===== src/rtl/demux2_n_buf.sv =====
`default_nettype none
// ============================================================================
// Module      : demux2_n_buf
// Description : Buffered 1-to-2 N-bit demultiplexer. One valid/ready input
//               stream is steered by in_sel to channel A (0) or channel B (1).
//               Each channel owns a 2-entry FIFO, so a stalled consumer on one
//               side never blocks, corrupts or reorders the other side.
//
// Ports       : clk                 rising-edge clock
//               reset               synchronous, active-high reset
//               in_data/in_sel      word to route and its destination
//               in_valid/in_ready   producer handshake (in_ready is decoded
//                                   from registered occupancy and in_sel only)
//               a_data/a_valid      head of FIFO A, FIFO A not empty
//               a_ready             consumer A accepts the head word
//               b_data/b_valid      head of FIFO B, FIFO B not empty
//               b_ready             consumer B accepts the head word
//               a_count/b_count     16-bit accepted-word counters per channel,
//                                   present only when DEMUX2_N_STATS_EN is
//                                   defined
//
// Options     : DEMUX2_N_STATS_EN   adds the a_count/b_count statistics ports
//
// Revision    : 1.0 - initial release
// ============================================================================

module demux2_n_buf #(
    parameter int N = 32
) (
    input  logic         clk,
    input  logic         reset,

    input  logic [N-1:0] in_data,
    input  logic         in_sel,
    input  logic         in_valid,
    output logic         in_ready,

    output logic [N-1:0] a_data,
    output logic         a_valid,
    input  logic         a_ready,

    output logic [N-1:0] b_data,
    output logic         b_valid,
    input  logic         b_ready
`ifdef DEMUX2_N_STATS_EN
    ,
    output logic [15:0]  a_count,
    output logic [15:0]  b_count
`endif
);

    // Occupancy at which a FIFO refuses further pushes.
    localparam logic [1:0] c_depth = 2'd2;

    // Per-channel status/handshake vectors, index 0 = A, index 1 = B.
    logic [1:0]   w_full;
    logic [1:0]   w_valid;
    logic [1:0]   w_push;
    logic [1:0]   w_pop;
    logic [1:0]   w_out_ready;
    logic [N-1:0] w_head [2];
    logic         w_sel_full;
    logic         w_xfer;

    assign w_out_ready = {b_ready, a_ready};

    // in_ready looks only at registered occupancy of the selected channel.
    // A full FIFO whose consumer pops this cycle still reports full; the
    // freed slot is advertised one cycle later, which keeps consumer ready
    // signals out of the producer's combinational path.
    assign w_sel_full = in_sel ? w_full[1] : w_full[0];
    assign in_ready   = ~reset & ~w_sel_full;
    assign w_xfer     = in_valid & in_ready;

    assign w_push[0]  = w_xfer & ~in_sel;
    assign w_push[1]  = w_xfer &  in_sel;
    assign w_pop      = w_valid & w_out_ready;

    // ------------------------------------------------------------------------
    // Two identical 2-entry FIFOs. Full/empty comes from the occupancy count,
    // never from comparing the 1-bit pointers, since the pointers alias when
    // the FIFO is either empty or full.
    // ------------------------------------------------------------------------
    generate
        for (genvar gi = 0; gi < 2; gi++) begin : g_chan
            logic [N-1:0] r_mem0;
            logic [N-1:0] r_mem1;
            logic [1:0]   r_cnt;
            logic         r_wp;
            logic         r_rp;

            always_ff @(posedge clk) begin
                if (reset) begin
                    // Storage is cleared so the data outputs read 0 after reset.
                    r_mem0 <= '0;
                    r_mem1 <= '0;
                    r_cnt  <= 2'd0;
                    r_wp   <= 1'b0;
                    r_rp   <= 1'b0;
                end else begin
                    if (w_push[gi]) begin
                        if (r_wp) begin
                            r_mem1 <= in_data;
                        end else begin
                            r_mem0 <= in_data;
                        end
                        r_wp <= ~r_wp;
                    end

                    if (w_pop[gi]) begin
                        r_rp <= ~r_rp;
                    end

                    // Push and pop together can only happen at count 1 (a
                    // full FIFO blocks the push, an empty one has no pop),
                    // and leave the count unchanged.
                    case ({w_push[gi], w_pop[gi]})
                        2'b10:   r_cnt <= r_cnt + 2'd1;
                        2'b01:   r_cnt <= r_cnt - 2'd1;
                        default: r_cnt <= r_cnt;
                    endcase
                end
            end

            assign w_full[gi]  = (r_cnt == c_depth);
            assign w_valid[gi] = (r_cnt != 2'd0);
            assign w_head[gi]  = r_rp ? r_mem1 : r_mem0;
        end
    endgenerate

    assign a_data  = w_head[0];
    assign a_valid = w_valid[0];
    assign b_data  = w_head[1];
    assign b_valid = w_valid[1];

`ifdef DEMUX2_N_STATS_EN
    // ------------------------------------------------------------------------
    // Accepted-word counters; free-running and wrapping at 16 bits.
    // ------------------------------------------------------------------------
    logic [15:0] r_a_count;
    logic [15:0] r_b_count;

    always_ff @(posedge clk) begin
        if (reset) begin
            r_a_count <= 16'd0;
            r_b_count <= 16'd0;
        end else begin
            if (w_push[0]) begin
                r_a_count <= r_a_count + 16'd1;
            end
            if (w_push[1]) begin
                r_b_count <= r_b_count + 16'd1;
            end
        end
    end

    assign a_count = r_a_count;
    assign b_count = r_b_count;
`endif

endmodule

`default_nettype wire


===== config.mk =====
export PLATFORM = ihp-sg13g2
export DESIGN_NAME = demux2_n_buf
export DESIGN_NICKNAME = d
export VERILOG_FILES = /design/src/rtl/demux2_n_buf.sv
export SDC_FILE = /design/constraint.sdc
export NUM_CORES = 1
export LEC_CHECK = 0
export ABC_AREA = 1
export BUFFER_PORTS_ARGS = -buffer_cell sg13g2_buf_2
export CAP_MARGIN = 10
export CELL_PAD_IN_SITES_DETAIL_PLACEMENT = 1
export CELL_PAD_IN_SITES_GLOBAL_PLACEMENT = 2
export CORE_ASPECT_RATIO = 1.2
export CORE_MARGIN = 20
export CORE_UTILIZATION = 40
export CTS_BUF_LIST = sg13g2_buf_4 sg13g2_buf_8
export CTS_CLUSTER_SIZE = 5
export DETAILED_ROUTE_END_ITERATION = 10
export GPL_TIMING_DRIVEN = 0
export PLACE_DENSITY_LB_ADDON = 0.3
export SLEW_MARGIN = 10
export SYNTH_ARGS = -nofsm -noshare
export SYNTH_HDL_FRONTEND = slang
export SYNTH_SLANG_ARGS = --single-unit

===== constraint.sdc =====
create_clock -name clk -period 1.41 [get_ports clk]
set_input_delay 0.0705 -clock clk [delete_from_list [all_inputs] [get_ports clk]]
set_output_delay 0.0705 -clock clk [all_outputs]
set_load 0.01 [all_outputs]

# Word level (Yosys, flattened, before mapping)
# Cells that the tools add are included.
[totals]
inputBits = 38
latchBits = 0
mem_bits_rw = 0
mem_count = 0
reg_bits = 136
word_cells = 45
output_inout_bits = 67
romBits = 0
[op_classes]
n_mul = 0
n_lt_le_gt_ge = 0
n_div = 0
eq_ne = 6
add_sub_neg = 4
mux = 5
shifts = 0
n_reduce_logical = 8
bitwise = 12
[op_table]
columns = ["cell", "n"]
rows = [
  ["$mux W32", 2],
  ["$eq A2 B2 Y1 const B", 4],
  ["$pmux W2 S2", 2],
  ["$reduce_and A2 Y1", 4],
  ["$reduce_bool A2 Y1", 4],
  ["$not A1 Y1", 7],
  ["$add A2 B1 Y2 const B", 2],
  ["$and A1 B1 Y1", 4],
  ["$eq A2 B1 Y1 const B", 2],
  ["$sub A2 B1 Y2 const B", 2],
  ["$and A2 B2 Y2", 1],
  ["$mux W1", 1],
]

# Depth between registers and ports, before layout
# Gate-level depths: netlist (run 1).
[logic_depth]
word_depth = 8
ltp_mapped = 10

# Least setup slack after synthesis (run 1)
# OpenSTA, ideal clock, no wires.
[synth_path]
path_kind = "flip-flop to flip-flop"
from = "register g_chan[1].r_cnt[0]"
to = "register g_chan[1].r_mem1[24]"
synth_period_minus_slack_ns = 1.102
arrival_ns = 0.980
slack_ns = 0.308
setup_time_ns = 0.122
required_time_ns = 1.288
path_stages_with_launch = 11
path_cell_list = "dfrbpq_1 -> inv_1 -> nand3_1 -> nand2_2 -> nor2_2 -> nand3_1 -> nor2b_2 -> buf_8 -> buf_8 -> o21ai_1 -> a21oi_2"
[synth_between]
elab_chain_cells = 7
[synth_lines]
columns = ["element", "line", "rtl"]
rows = [
  ["start, declared", "88", "logic [1:0] r_cnt;"],
  ["start signal, assigned", "118", "2'b10: r_cnt <= r_cnt + 2'd1;"],
  ["start signal, assigned", "119", "2'b01: r_cnt <= r_cnt - 2'd1;"],
  ["start signal, assigned", "120", "default: r_cnt <= r_cnt;"],
  ["$eq A2 B2 Y1", "125", "assign w_full[gi] = (r_cnt == c_depth);"],
  ["$mux W1", "71", "assign w_sel_full = in_sel ? w_full[1] : w_full[0];"],
  ["$not A1 Y1", "72", "assign in_ready = ~reset & ~w_sel_full;"],
  ["$and A1 B1 Y1", "72", ""],
  ["named net in_ready", "36", "output logic in_ready,"],
  ["$and A1 B1 Y1", "73", "assign w_xfer = in_valid & in_ready;"],
  ["$and A1 B1 Y1", "76", "assign w_push[1] = w_xfer & in_sel;"],
  ["$reduce_and A2 Y1 (no source line)", "n/a", ""],
  ["end signal, assigned", "103", "r_mem1 <= in_data;"],
  ["end, declared", "87", "logic [N-1:0] r_mem1;"],
]
# The timed path passes the listed nets, and every way through them passes these cells.
# A chain may end at the register's enable or synchronous reset.

# Worst setup path in the final report (run 1)
[layout_path]
from = "register g_chan[0].r_cnt[0]"
to = "register g_chan[1].r_mem1[27]"
[layout_between]
elab_chain_cells = 7
[layout_lines]
columns = ["element", "line"]
rows = [
  ["start, declared", "88"],
  ["start signal, assigned", "118"],
  ["start signal, assigned", "119"],
  ["start signal, assigned", "120"],
  ["$eq A2 B2 Y1", "125"],
  ["$mux W1", "71"],
  ["$not A1 Y1", "72"],
  ["$and A1 B1 Y1", "72"],
  ["$and A1 B1 Y1", "73"],
  ["$and A1 B1 Y1", "76"],
  ["$reduce_and A2 Y1 (no source line)", "n/a"],
]
# No other way between the ends.

==> flow_metrics.tcl, run 1 <==
set metrics [dict create \
    clock_tree.htree_level_count 5 \
    synth_seq_cells 136 \
    max_freq_mhz 756 \
    timing_hold_violations_final 0 \
    synth_seq_area_share_pct 57.9 \
    post_route_cells_drive_above_1_share_pct 24.3 \
    grt_setup_unrepaired "yes" \
    grtUsageTotal_pct 9.16 \
    report.final.setup_viol 0 \
    drv.max_cap_violation_count 0 \
    worst-endpoint-arrival_ps 1500 \
    synthesis.yosys.warnings 1 \
    critical_path.endpoint_type "flop" \
    clock_path_buffers 3 \
    cellLeakagePower_nw 793 \
    grt_start_max_net_pins 17 \
    antenna_found_initial 0 \
    initial_utilization_pct 41.0 \
    synth_area_sq_um 11500 \
    layout.cells.most_common_list "sg13g2_tiehi, sg13g2_dfrbpq_1, sg13g2_o21ai_1" \
    worstHoldPathType "input port to flop" \
    wl_per_cell_um 31.0 \
    timing.final.max_slew_violations 0 \
    register_area_sq_um 6670 \
    yosys.cell_types.count 26 \
    metal4RoutedLength_um 671 \
    metal2_length_um 17000 \
    power-per-cell-area_nw_per_um2 649 \
    stdcell_count 970 \
    finalCriticalPeriod_ps 1320 \
    metal3_length_um 12400 \
    chipHeight_um 226 \
    firstDrtPassIters 4 \
    required_time_of_the_critical_path_ps 1580 \
    rows 48 \
    power.total_mw 10.1 \
    worstSkewPairLatency_ps 300 \
    fp.dieArea_sq_um 44000 \
    place.detailed.hpwl_um 22500 \
    clk_transition_reported_paths_ps 20 \
    timing.critical_path.fanout_max 8 \
    drv_fanout 1 \
    criticalPathCategory "flop to flop" \
    layout_commonest_cell "sg13g2_tiehi" \
    tritoncts "done" \
    final_antenna_net_count 0 \
    critPathMaxStageDelay_ps 190 \
    average_cell_area_after_synthesis_sq_um 19.2 \
    grt-ovfl-total 0 \
    status "finished, violations left" \
    violations_in_the_final_reports "fanout limit" \
    fp.coreArea_sq_um 28000 \
    area_delta_synth_final_pct 36.1 \
    drc 0 \
    buffer_ports.inserted 102 \
    placed_area_sq_um 13800 \
    netlist_instances 599 \
    tritoncts_num_sinks 136 \
    design.portCount 105 \
    post-route-cell-area_sq_um 15600 \
    cp.buffers_inverters 6 \
    grt_pass1_vias 6018 \
    dr_total_vias 5490 \
    grt_first_pass_wirelength_um 45300 \
    timing_worst_slew_pin_value_ps 286 \
    first_iter_violations 235 \
    die_x_um 195 \
    tapcell.inserted 0 \
    skew_ps 6.15 \
    worst_path_dominant_cell_family "buffers and inverters" \
    cts_root_buf "sg13g2_buf_8" \
    placed_cells 884 \
    max-vdd-ir-drop_mv 10.6 \
    antenna_cells_inserted 0 \
    critPathSlowestCell "sg13g2_dfrbpq_2" \
    cp_cell_sequence "inv_2 -> nand2_1 -> nor2_1 -> nor2_2 -> nand3_1 -> buf_4 -> nor2b_2 -> buf_8 -> buf_8 -> buf_8 -> buf_8 -> o21ai_1 -> a21oi_2" \
    postRouteWirelength_um 30100 \
    finalNetCount 1002 \
    place_congestion 0.538 \
    max_slew_margin_pct 88.6 \
    routed_via_density 5.66 \
    startpoint_type "flop" \
    layout_worst_path_cycle_share_pct 93.8 \
    multi_input_comb_area_sq_um 3950 \
    cts_inserted_buffers 49 \
    worst_path_most_repeated_cell "sg13g2_buf_8" \
    layout.filler_cells 1829 \
]
## final timing paths
check / from / to / slack, ps / cells after the start
worst max-delay path: g_chan[0].r_cnt[0] / g_chan[1].r_mem1[27] / 90 / 13
worst min-delay path: in_data[7] / g_chan[1].r_mem0[7] / 10 / 3
worst min register to register: g_chan[1].r_wp / g_chan[1].r_wp / 320 / 2
worst max register to register: g_chan[0].r_cnt[0] / g_chan[1].r_mem1[27] / 90 / 13
## cell families (layout without fill, tap and decap cells)
kind of cell    count (synthesis)  count (layout)  synth area share, %
xor+xnor                        2               2                0.252
compound gates                266             266                 21.3
flops                         136             136                 57.9
mux                            64              64                 10.1
buf+inv                        95             331                 7.69
other cells                     1             136               0.0631
simple gates                   35              35                 2.64
## layout make-up
| cell class | count | share of cell area (%) |
|---|---|---|
| clock inverter | 8 | 0.278 |
| multi-input combinational | 367 | 25.2 |
| buffer | 51 | 4.11 |
| clock buffer | 49 | 7.39 |
| inverter | 42 | 1.52 |
| timing repair buffer | 181 | 12.5 |
| tie | 136 | 6.31 |
| sequential | 136 | 42.6 |
## synth_stat cells
cell | number | area [sq um]
sg13g2_a21oi_2 | 7 | 102
sg13g2_dfrbpq_1 | 136 | 6660
sg13g2_xnor2_1 | 1 | 14.5
sg13g2_buf_16 | 1 | 45.4
sg13g2_nor2_1 | 6 | 43.5
sg13g2_xor2_1 | 1 | 14.5
sg13g2_nor3_1 | 2 | 18.1
sg13g2_inv_2 | 1 | 7.26
sg13g2_buf_1 | 21 | 152
sg13g2_nand2_1 | 10 | 72.6
sg13g2_nand4_1 | 3 | 32.7
sg13g2_buf_8 | 9 | 212
sg13g2_nand2_2 | 1 | 10.9
sg13g2_buf_2 | 15 | 136
sg13g2_o21ai_1 | 131 | 1190
sg13g2_buf_4 | 7 | 102
sg13g2_tiehi | 1 | 7.26
sg13g2_nor2_2 | 2 | 21.8
sg13g2_nand2b_1 | 1 | 9.07
sg13g2_a21oi_1 | 128 | 1160
sg13g2_inv_4 | 1 | 10.9
sg13g2_nor2b_1 | 3 | 27.2
sg13g2_mux2_1 | 64 | 1160
sg13g2_inv_1 | 40 | 218
sg13g2_nand3_1 | 6 | 54.4
sg13g2_nor2b_2 | 1 | 12.7
## metal layers
layer   part of all wire [%]  vias up  GRT usage [%]
Metal4                   2.2        2          0.203
Metal2                    57     2575           24.4
Metal3                    41      105           13.4
Metal1                     -     2808              -
Metal5                 0.023        -              0
## state kept, by name, indices dropped and copies added, names as in the netlist
register,cells
g_chan.r_mem1,64
g_chan.r_mem0,64
g_chan.r_rp,2
g_chan.r_cnt,4
g_chan.r_wp,2
## metrics by stage
step | setup TNS (ps) | setup slack (ps) | util (%) | hold WS (ps)
after CTS | 0 | 5.20 | 55.2 | 0.138
final | 0 | 87.9 | 55.8 | 12.8
after floorplan | 0 | 308 | - | 207
after detailed placement | -31080 | -486 | 49.0 | 236
after global routing | -3.79 | -3.79 | 55.8 | 2.52
after global placement | 0 | 186 | 47.8 | 230
## worst min-delay path: cells and delay by family
kind            cells  cell delay, ps
buf+inv             2             140
compound gates      1              70
## what timing repair did
| item | in CTS | in global routing |
|---|---|---|
| hold endpoints to repair | 66 | 1 |
| hold buffers | 22 | 1 |
| pin swaps | 0 | 1 |
| resized for setup | 48 | 21 |
| setup endpoints to repair | 160 | 162 |
| setup buffers | 2 | 6 |
## where the power goes
part           switching (mW)  internal, mW
clock network            1.30          2.55
logic                   0.440         0.382
registers              0.0595          5.42
total                    1.80          8.35
Power figures use the tool's default switching activity.
==> inputs of run 2 (changes only) <==
--- a/config.mk
+++ b/config.mk
@@ -6,14 +6,15 @@
 export NUM_CORES = 1
 export LEC_CHECK = 0
 export ABC_AREA = 1
+export ABC_CLOCK_PERIOD_IN_PS = 1410
 export BUFFER_PORTS_ARGS = -buffer_cell sg13g2_buf_2
 export CAP_MARGIN = 10
 export CELL_PAD_IN_SITES_DETAIL_PLACEMENT = 1
 export CELL_PAD_IN_SITES_GLOBAL_PLACEMENT = 2
 export CORE_ASPECT_RATIO = 1.2
 export CORE_MARGIN = 20
-export CORE_UTILIZATION = 40
-export CTS_BUF_LIST = sg13g2_buf_4 sg13g2_buf_8
+export CORE_UTILIZATION = 39
+export CTS_BUF_LIST = sg13g2_buf_16
 export CTS_CLUSTER_SIZE = 5
 export DETAILED_ROUTE_END_ITERATION = 10
 export GPL_TIMING_DRIVEN = 0
==> run 2 against run 1 <==
Against the previous run: the run still ends with fanout limit unresolved; largest cell class unchanged; critical path type unchanged; power rose by 29%; combinational power is 2.7% lower; global-route usage is 0.051 points lower; sequential cell count unchanged; design area increased by 5.4%; clock skew down 1.7 ps; non-clock buffer count decreased by 16.
==> flow_metrics.tcl, run 2 (same netlist as run 1, synthesis figures left out) <==
set metrics [dict create \
    finalNetCount 986 \
    worst-endpoint-arrival_ps 1510 \
    layout_commonest_cell "sg13g2_tiehi" \
    chipHeight_um 228 \
    worst_path_most_repeated_cell "sg13g2_buf_8" \
    power-per-cell-area_nw_per_um2 791 \
    stdcell_count 954 \
    share_comb_of_total_power_pct 6.1 \
    critPathSlowestCell "sg13g2_dfrbpq_2" \
    tritoncts_num_sinks 136 \
    first_iter_violations 233 \
    skew_ps 4.48 \
    cp.buffers_inverters 6 \
    layout_worst_path_cycle_share_pct 95.8 \
    placed_cells 884 \
    tapcell.inserted 0 \
    grt_start_max_net_pins 17 \
    cp_cell_sequence "inv_2 -> nand3_1 -> nand2_2 -> nor2_2 -> nand3_1 -> buf_4 -> nor2b_2 -> buf_8 -> buf_8 -> buf_8 -> buf_2 -> a21oi_1" \
    post_route_worst_setup_slack_ps 58.7 \
    area_delta_synth_final_pct 43.5 \
    grtUsageTotal_pct 9.11 \
    post_route_utilization_pct 56.9 \
    internal_power_mw 10.8 \
    buffer_ports.inserted 102 \
    clock_tree.htree_level_count 5 \
    grt_pass1_vias 5940 \
    final_antenna_net_count 0 \
    antenna_found_initial 0 \
    tritoncts "done" \
    place_ws_ps -460 \
    fp.dieArea_sq_um 44900 \
    drc 0 \
    report.final.setup_viol 0 \
    placed_area_sq_um 13800 \
    grt-ovfl-total 0 \
    worst_path_dominant_cell_family "buffers and inverters" \
    status "finished, violations left" \
    routed_via_density 5.75 \
    post_route_cells_drive_above_1_share_pct 25.1 \
    timing.critical_path.fanout_max 8 \
    total_switching_power_mw 2.23 \
    timing_worst_slew_pin_value_ps 251 \
    required_time_of_the_critical_path_ps 1570 \
    cts_inserted_buffers 49 \
    critPathMaxStageDelay_ps 200 \
    criticalPathCategory "flop to flop" \
    cellLeakagePower_nw 830 \
    die_x_um 197 \
    max_freq_mhz 740 \
    drv_fanout 1 \
    grt_first_pass_wirelength_um 45300 \
    drv.max_cap_violation_count 0 \
    initial_utilization_pct 39.7 \
    post-route-cell-area_sq_um 16500 \
    firstDrtPassIters 4 \
    max-vdd-ir-drop_mv 7.16 \
    layout.filler_cells 1816 \
    dr_total_vias 5490 \
    seq_power_share_pct 42.0 \
    clock_path_buffers 3 \
    clk_transition_reported_paths_ps 20 \
    finalCriticalPeriod_ps 1350 \
    rows 49 \
    worstHoldPathType "input port to flop" \
    critical_path.endpoint_type "flop" \
    timing.final.max_slew_violations 0 \
    antenna_cells_inserted 0 \
    layout.cells.most_common_list "sg13g2_tiehi, sg13g2_buf_2, sg13g2_dfrbpq_1" \
    place_congestion 0.513 \
    wl_per_cell_um 31.9 \
    power.switching_fraction_pct 17.1 \
    r2r_slack_ps 60 \
    cts_root_buf "sg13g2_buf_16" \
    place.detailed.hpwl_um 22900 \
    design.portCount 105 \
    violations_in_the_final_reports "fanout limit" \
    power.share.clock_pct 51.9 \
    postRouteWirelength_um 30500 \
    fp.coreArea_sq_um 29000 \
    timing_hold_violations_final 0 \
    max_slew_margin_pct 90.0 \
    grt_setup_unrepaired "yes" \
    reg.largest.list "g_chan.r_mem0: 64 flops, g_chan.r_mem1: 64 flops, g_chan.r_cnt: 4 flops" \
    power.total_mw 13.1 \
    startpoint_type "flop" \
    worstSkewPairLatency_ps 290 \
]
==> run 2: cell types whose count changed in the layout (fill, tap and decap cells not counted), sizes merged <==
cell	previous run	this run
dlygate4sd3	23	10
buf	258	255
==> run 2: final timing paths <==
path                                           start  cells past startpoint              endpoint
worst max register to register    g_chan[1].r_cnt[0]                     12  g_chan[1].r_mem1[23]
worst max-delay path              g_chan[1].r_cnt[0]                     12  g_chan[1].r_mem1[23]
worst min-delay path                     in_data[20]                      3  g_chan[0].r_mem0[20]
worst min register to register  g_chan[0].r_mem0[29]                      2  g_chan[0].r_mem0[29]
==> run 2: cell type report <==
class | instances | area [sq um] | area share, %
flip-flops and latches | 136 | 6670 | 40.4
multi-input cells | 367 | 3960 | 24.0
clock buffers | 49 | 2220 | 13.5
repair buffers | 165 | 1720 | 10.4
tie cells | 136 | 987 | 5.98
plain buffers | 51 | 655 | 3.97
inverters | 42 | 238 | 1.44
clock inverters | 8 | 43.5 | 0.264
==> run 2: repair_timing <==
item | CTS | global route
setup buffers | 2 | 3
hold endpoints to repair | 20 | 0
setup endpoints to repair | 167 | 147
hold buffers | 10 | 0
resized for setup | 43 | 29
pin swaps | 1 | 6
==> run 2: power by group through the flow <==
stage / sequential [mW] / clock (mW) / combinational (mW)
CTS: 5.48 / 6.80 / 0.781
finish: 5.48 / 6.77 / 0.800
global placement: 5.50 / 0 / 0.704
floorplan: 5.49 / 0 / 0.455
detailed placement: 5.50 / 0 / 0.754
global route: 5.49 / 6.99 / 0.876
==> run 2: layer usage <==
layer,global-route usage [%],routed length [um],part of all wire [%],vias up
Metal1,-,-,-,2775
Metal2,24.5,17500,58,2640
Metal3,13.2,12300,40,71
Metal4,0.180,645,2.1,4
Metal5,0,9,0.030,-
==> run 2: per-stage QoR <==
step | hold WS, ps | TNS (ps)
after floorplan | 207 | 0
after global placement | 232 | 0
after detailed placement | 237 | -30860
after CTS | 0.420 | 0
after global routing | 8.05 | -481
final | 19.4 | 0
==> run 2: worst register-to-register path: stages (launching register included) <==
cell             delay [ps]
sg13g2_dfrbpq_2         200
sg13g2_inv_2             40
sg13g2_nand3_1           50
sg13g2_nand2_2           60
sg13g2_nor2_2            70
sg13g2_nand3_1           90
sg13g2_buf_4            100
sg13g2_nor2b_2           80
sg13g2_buf_8             90
sg13g2_buf_8             90
sg13g2_buf_8             90
sg13g2_buf_2            160
sg13g2_a21oi_1          100
==> inputs of run 3 (changes only) <==
--- a/config.mk
+++ b/config.mk
@@ -6,14 +6,14 @@
 export NUM_CORES = 1
 export LEC_CHECK = 0
 export ABC_AREA = 1
-export ABC_CLOCK_PERIOD_IN_PS = 1410
+export ABC_CLOCK_PERIOD_IN_PS = 1090
 export BUFFER_PORTS_ARGS = -buffer_cell sg13g2_buf_2
 export CAP_MARGIN = 10
 export CELL_PAD_IN_SITES_DETAIL_PLACEMENT = 1
 export CELL_PAD_IN_SITES_GLOBAL_PLACEMENT = 2
 export CORE_ASPECT_RATIO = 1.2
 export CORE_MARGIN = 20
-export CORE_UTILIZATION = 39
+export CORE_UTILIZATION = 35
 export CTS_BUF_LIST = sg13g2_buf_16
 export CTS_CLUSTER_SIZE = 5
 export DETAILED_ROUTE_END_ITERATION = 10
==> constraint.sdc (replaced) <==
create_clock -name clk -period 1.09 [get_ports clk]
set_input_delay 0.0545 -clock clk [delete_from_list [all_inputs] [get_ports clk]]
set_output_delay 0.0545 -clock clk [all_outputs]
set_load 0.01 [all_outputs]
==> run 3 against run 2 <==
Against the previous run: the flow finishes with violations (fanout limit, setup timing); non-clock buffer count rose by 75; register-to-register slack got worse by 280 ps; sequential cell count did not move; via count rose by 9.2%; design area rose by 18%; combinational power rose by 85%; setup slack got worse by 280 ps; highest routed layer is now Metal4; power rose by 33%; critical endpoint is now g_chan[0].r_mem0[20].
==> flow_metrics.tcl, run 3 (same netlist as run 1, synthesis figures left out) <==
set metrics [dict create \
    startpoint_type "flop" \
    grtUsageTotal_pct 8.96 \
    worst-endpoint-arrival_ps 1460 \
    post_route_cells_drive_above_1_share_pct 30.8 \
    timing.final.max_slew_violations 0 \
    seq_power_share_pct 40.8 \
    place_congestion 0.519 \
    grt_pass1_vias 6304 \
    postRouteWirelength_um 36000 \
    post_route_utilization_pct 61.3 \
    tritoncts "done" \
    grt_first_pass_wirelength_um 48500 \
    fp.coreArea_sq_um 31800 \
    violations_in_the_final_reports "fanout limit, setup timing" \
    total_switching_power_mw 3.08 \
    cts_inserted_buffers 49 \
    internal_power_mw 14.3 \
    cellLeakagePower_nw 901 \
    buffer_ports.inserted 102 \
    routed_via_density 5.82 \
    hold_path_end "g_chan[0].r_mem1[22]" \
    report.final.setup_viol 132 \
    antenna_cells_inserted 0 \
    layout.cells.most_common_list "sg13g2_tiehi, sg13g2_o21ai_1, sg13g2_dfrbpq_1" \
    top_layer "Metal4" \
    fp.dieArea_sq_um 49000 \
    clock_path_buffers 3 \
    share_comb_of_total_power_pct 8.5 \
    place.detailed.hpwl_um 22800 \
    grt_setup_unrepaired "yes" \
    timing_hold_violations_final 0 \
    tritoncts_num_sinks 136 \
    drc 0 \
    die_x_um 205 \
    finalNetCount 1061 \
    antenna_found_initial 0 \
    critPathMaxStageDelay_ps 190 \
    cp_cell_sequence "inv_4 -> nand2_2 -> nand4_1 -> buf_2 -> buf_1 -> nor2_2 -> buf_8 -> buf_16 -> buf_16 -> o21ai_1 -> a21oi_1" \
    worstSkewPairLatency_ps 290 \
    initial_utilization_pct 36.1 \
    metal3_length_um 14000 \
    totalNegativeSetupSlack_ps -15820 \
    max_slew_margin_pct 89.2 \
    reg2reg_depth 11 \
    cell_count_of_the_worst_hold_path 3 \
    worstHoldPathType "input port to flop" \
    critPathSlowestCell "sg13g2_dfrbpq_2" \
    finalCriticalPeriod_ps 1310 \
    clk_transition_reported_paths_ps 20 \
    chipHeight_um 239 \
    post_route_worst_setup_slack_ps -223 \
    max_freq_mhz 761 \
    power.share.clock_pct 50.8 \
    max-vdd-ir-drop_mv 17.8 \
    cts_root_buf "sg13g2_buf_16" \
    status "finished, violations left" \
    timing_worst_slew_pin_value_ps 270 \
    design.portCount 105 \
    drv.max_cap_violation_count 0 \
    reg.largest.list "g_chan.r_mem0: 64 flops, g_chan.r_mem1: 64 flops, g_chan.r_cnt: 4 flops" \
    clock_tree.htree_level_count 5 \
    metal4RoutedLength_um 1320 \
    worst_path_most_repeated_cell "sg13g2_buf_16" \
    criticalPathCategory "flop to flop" \
    tapcell.inserted 0 \
    grt_start_max_net_pins 17 \
    skew_ps 6.33 \
    first_iter_violations 305 \
    final_antenna_net_count 0 \
    timing.critical_path.fanout_max 8 \
    critical_path.reg2reg.endpoint "g_chan[0].r_mem0[20]" \
    power-per-cell-area_nw_per_um2 892 \
    area_delta_synth_final_pct 69.7 \
    dr_total_vias 5997 \
    rows 51 \
    metal2_length_um 20600 \
    worst_r2r_startpoint "g_chan[0].r_cnt[0]" \
    grt-ovfl-total 0 \
    power.switching_fraction_pct 17.7 \
    r2r_slack_ps -220 \
    power.total_mw 17.4 \
    required_time_of_the_critical_path_ps 1240 \
    wl_per_cell_um 34.9 \
    layout_commonest_cell "sg13g2_tiehi" \
    firstDrtPassIters 4 \
    drv_fanout 1 \
    layout_worst_path_cycle_share_pct 121 \
    critical_path.endpoint_type "flop" \
    worst_hold_startpoint "in_data[22]" \
]
-- run 3: metrics by stage --
stage	std cells	instance area, sq um	hold slack, ps	worst slack [ps]
after floorplan	734	12500	191	-4.99
after global placement	836	13400	225	-142
after detailed placement	884	13800	230	-834
after CTS	1008	18600	0.119	-143
after global routing	1030	19500	22.4	-310
final	1030	19500	20.1	-223
-- run 3: how the worst max path moves through the flow --
stage                            start              endpoint  slack, ps  depth (start not counted)
floorplan           g_chan[1].r_cnt[0]  g_chan[1].r_mem1[24]         -5                         10
detailed placement  g_chan[0].r_cnt[0]  g_chan[1].r_mem1[20]       -830                         12
global placement    g_chan[0].r_cnt[0]  g_chan[1].r_mem1[20]       -140                         10
CTS                 g_chan[1].r_cnt[0]  g_chan[1].r_mem1[20]       -140                         13
global route        g_chan[0].r_cnt[0]  g_chan[0].r_mem0[20]       -310                         11
finish              g_chan[0].r_cnt[0]  g_chan[0].r_mem0[20]       -220                         11
-- run 3: metal layers --
metal,track usage (%),vias up
Metal4,0.557,0
Metal1,-,2940
Metal5,0,-
Metal2,23.8,2920
Metal3,12.8,137
-- run 3: final cells by class --
type | count | area, sq um
Timing Repair Buffer | 248 | 4210
Inverter | 42 | 243
Clock inverter | 9 | 49.0
Multi-Input combinational cell | 367 | 4140
Fill cell | 1861 | 12300
Clock buffer | 49 | 2220
Tie cell | 136 | 987
Buffer | 43 | 983
Sequential cell | 136 | 6670
-- run 3: critical path: cells and delay by family, from the launching register on --
kind,cells,cell delay (ps)
buffers and inverters,6,550
and+or+nand+nor,3,220
AOI/OAI and AO/OA,2,200
DFF,1,190
-- run 3: power by group through the flow --
| stage | Clock, mW | Combinational (mW) | Sequential, mW |
|---|---|---|---|
| 6_report | 8.84 | 1.48 | 7.09 |
| 5_1_grt | 9.12 | 1.59 | 7.10 |
| 4_1_cts | 8.81 | 1.32 | 7.09 |
| 3_5_place_dp | 0 | 0.977 | 7.12 |
| 3_3_place_gp | 0 | 0.921 | 7.11 |
| 2_1_floorplan | 0 | 0.590 | 7.10 |
-- run 3: repair_timing --
item                                   CTS  global route
setup buffers                           44            37
setup endpoints to repair              189           173
hold buffers                            27             0
endpoints found under the hold margin   88             0
gates resized for setup                214            77
pin swaps                               18            30
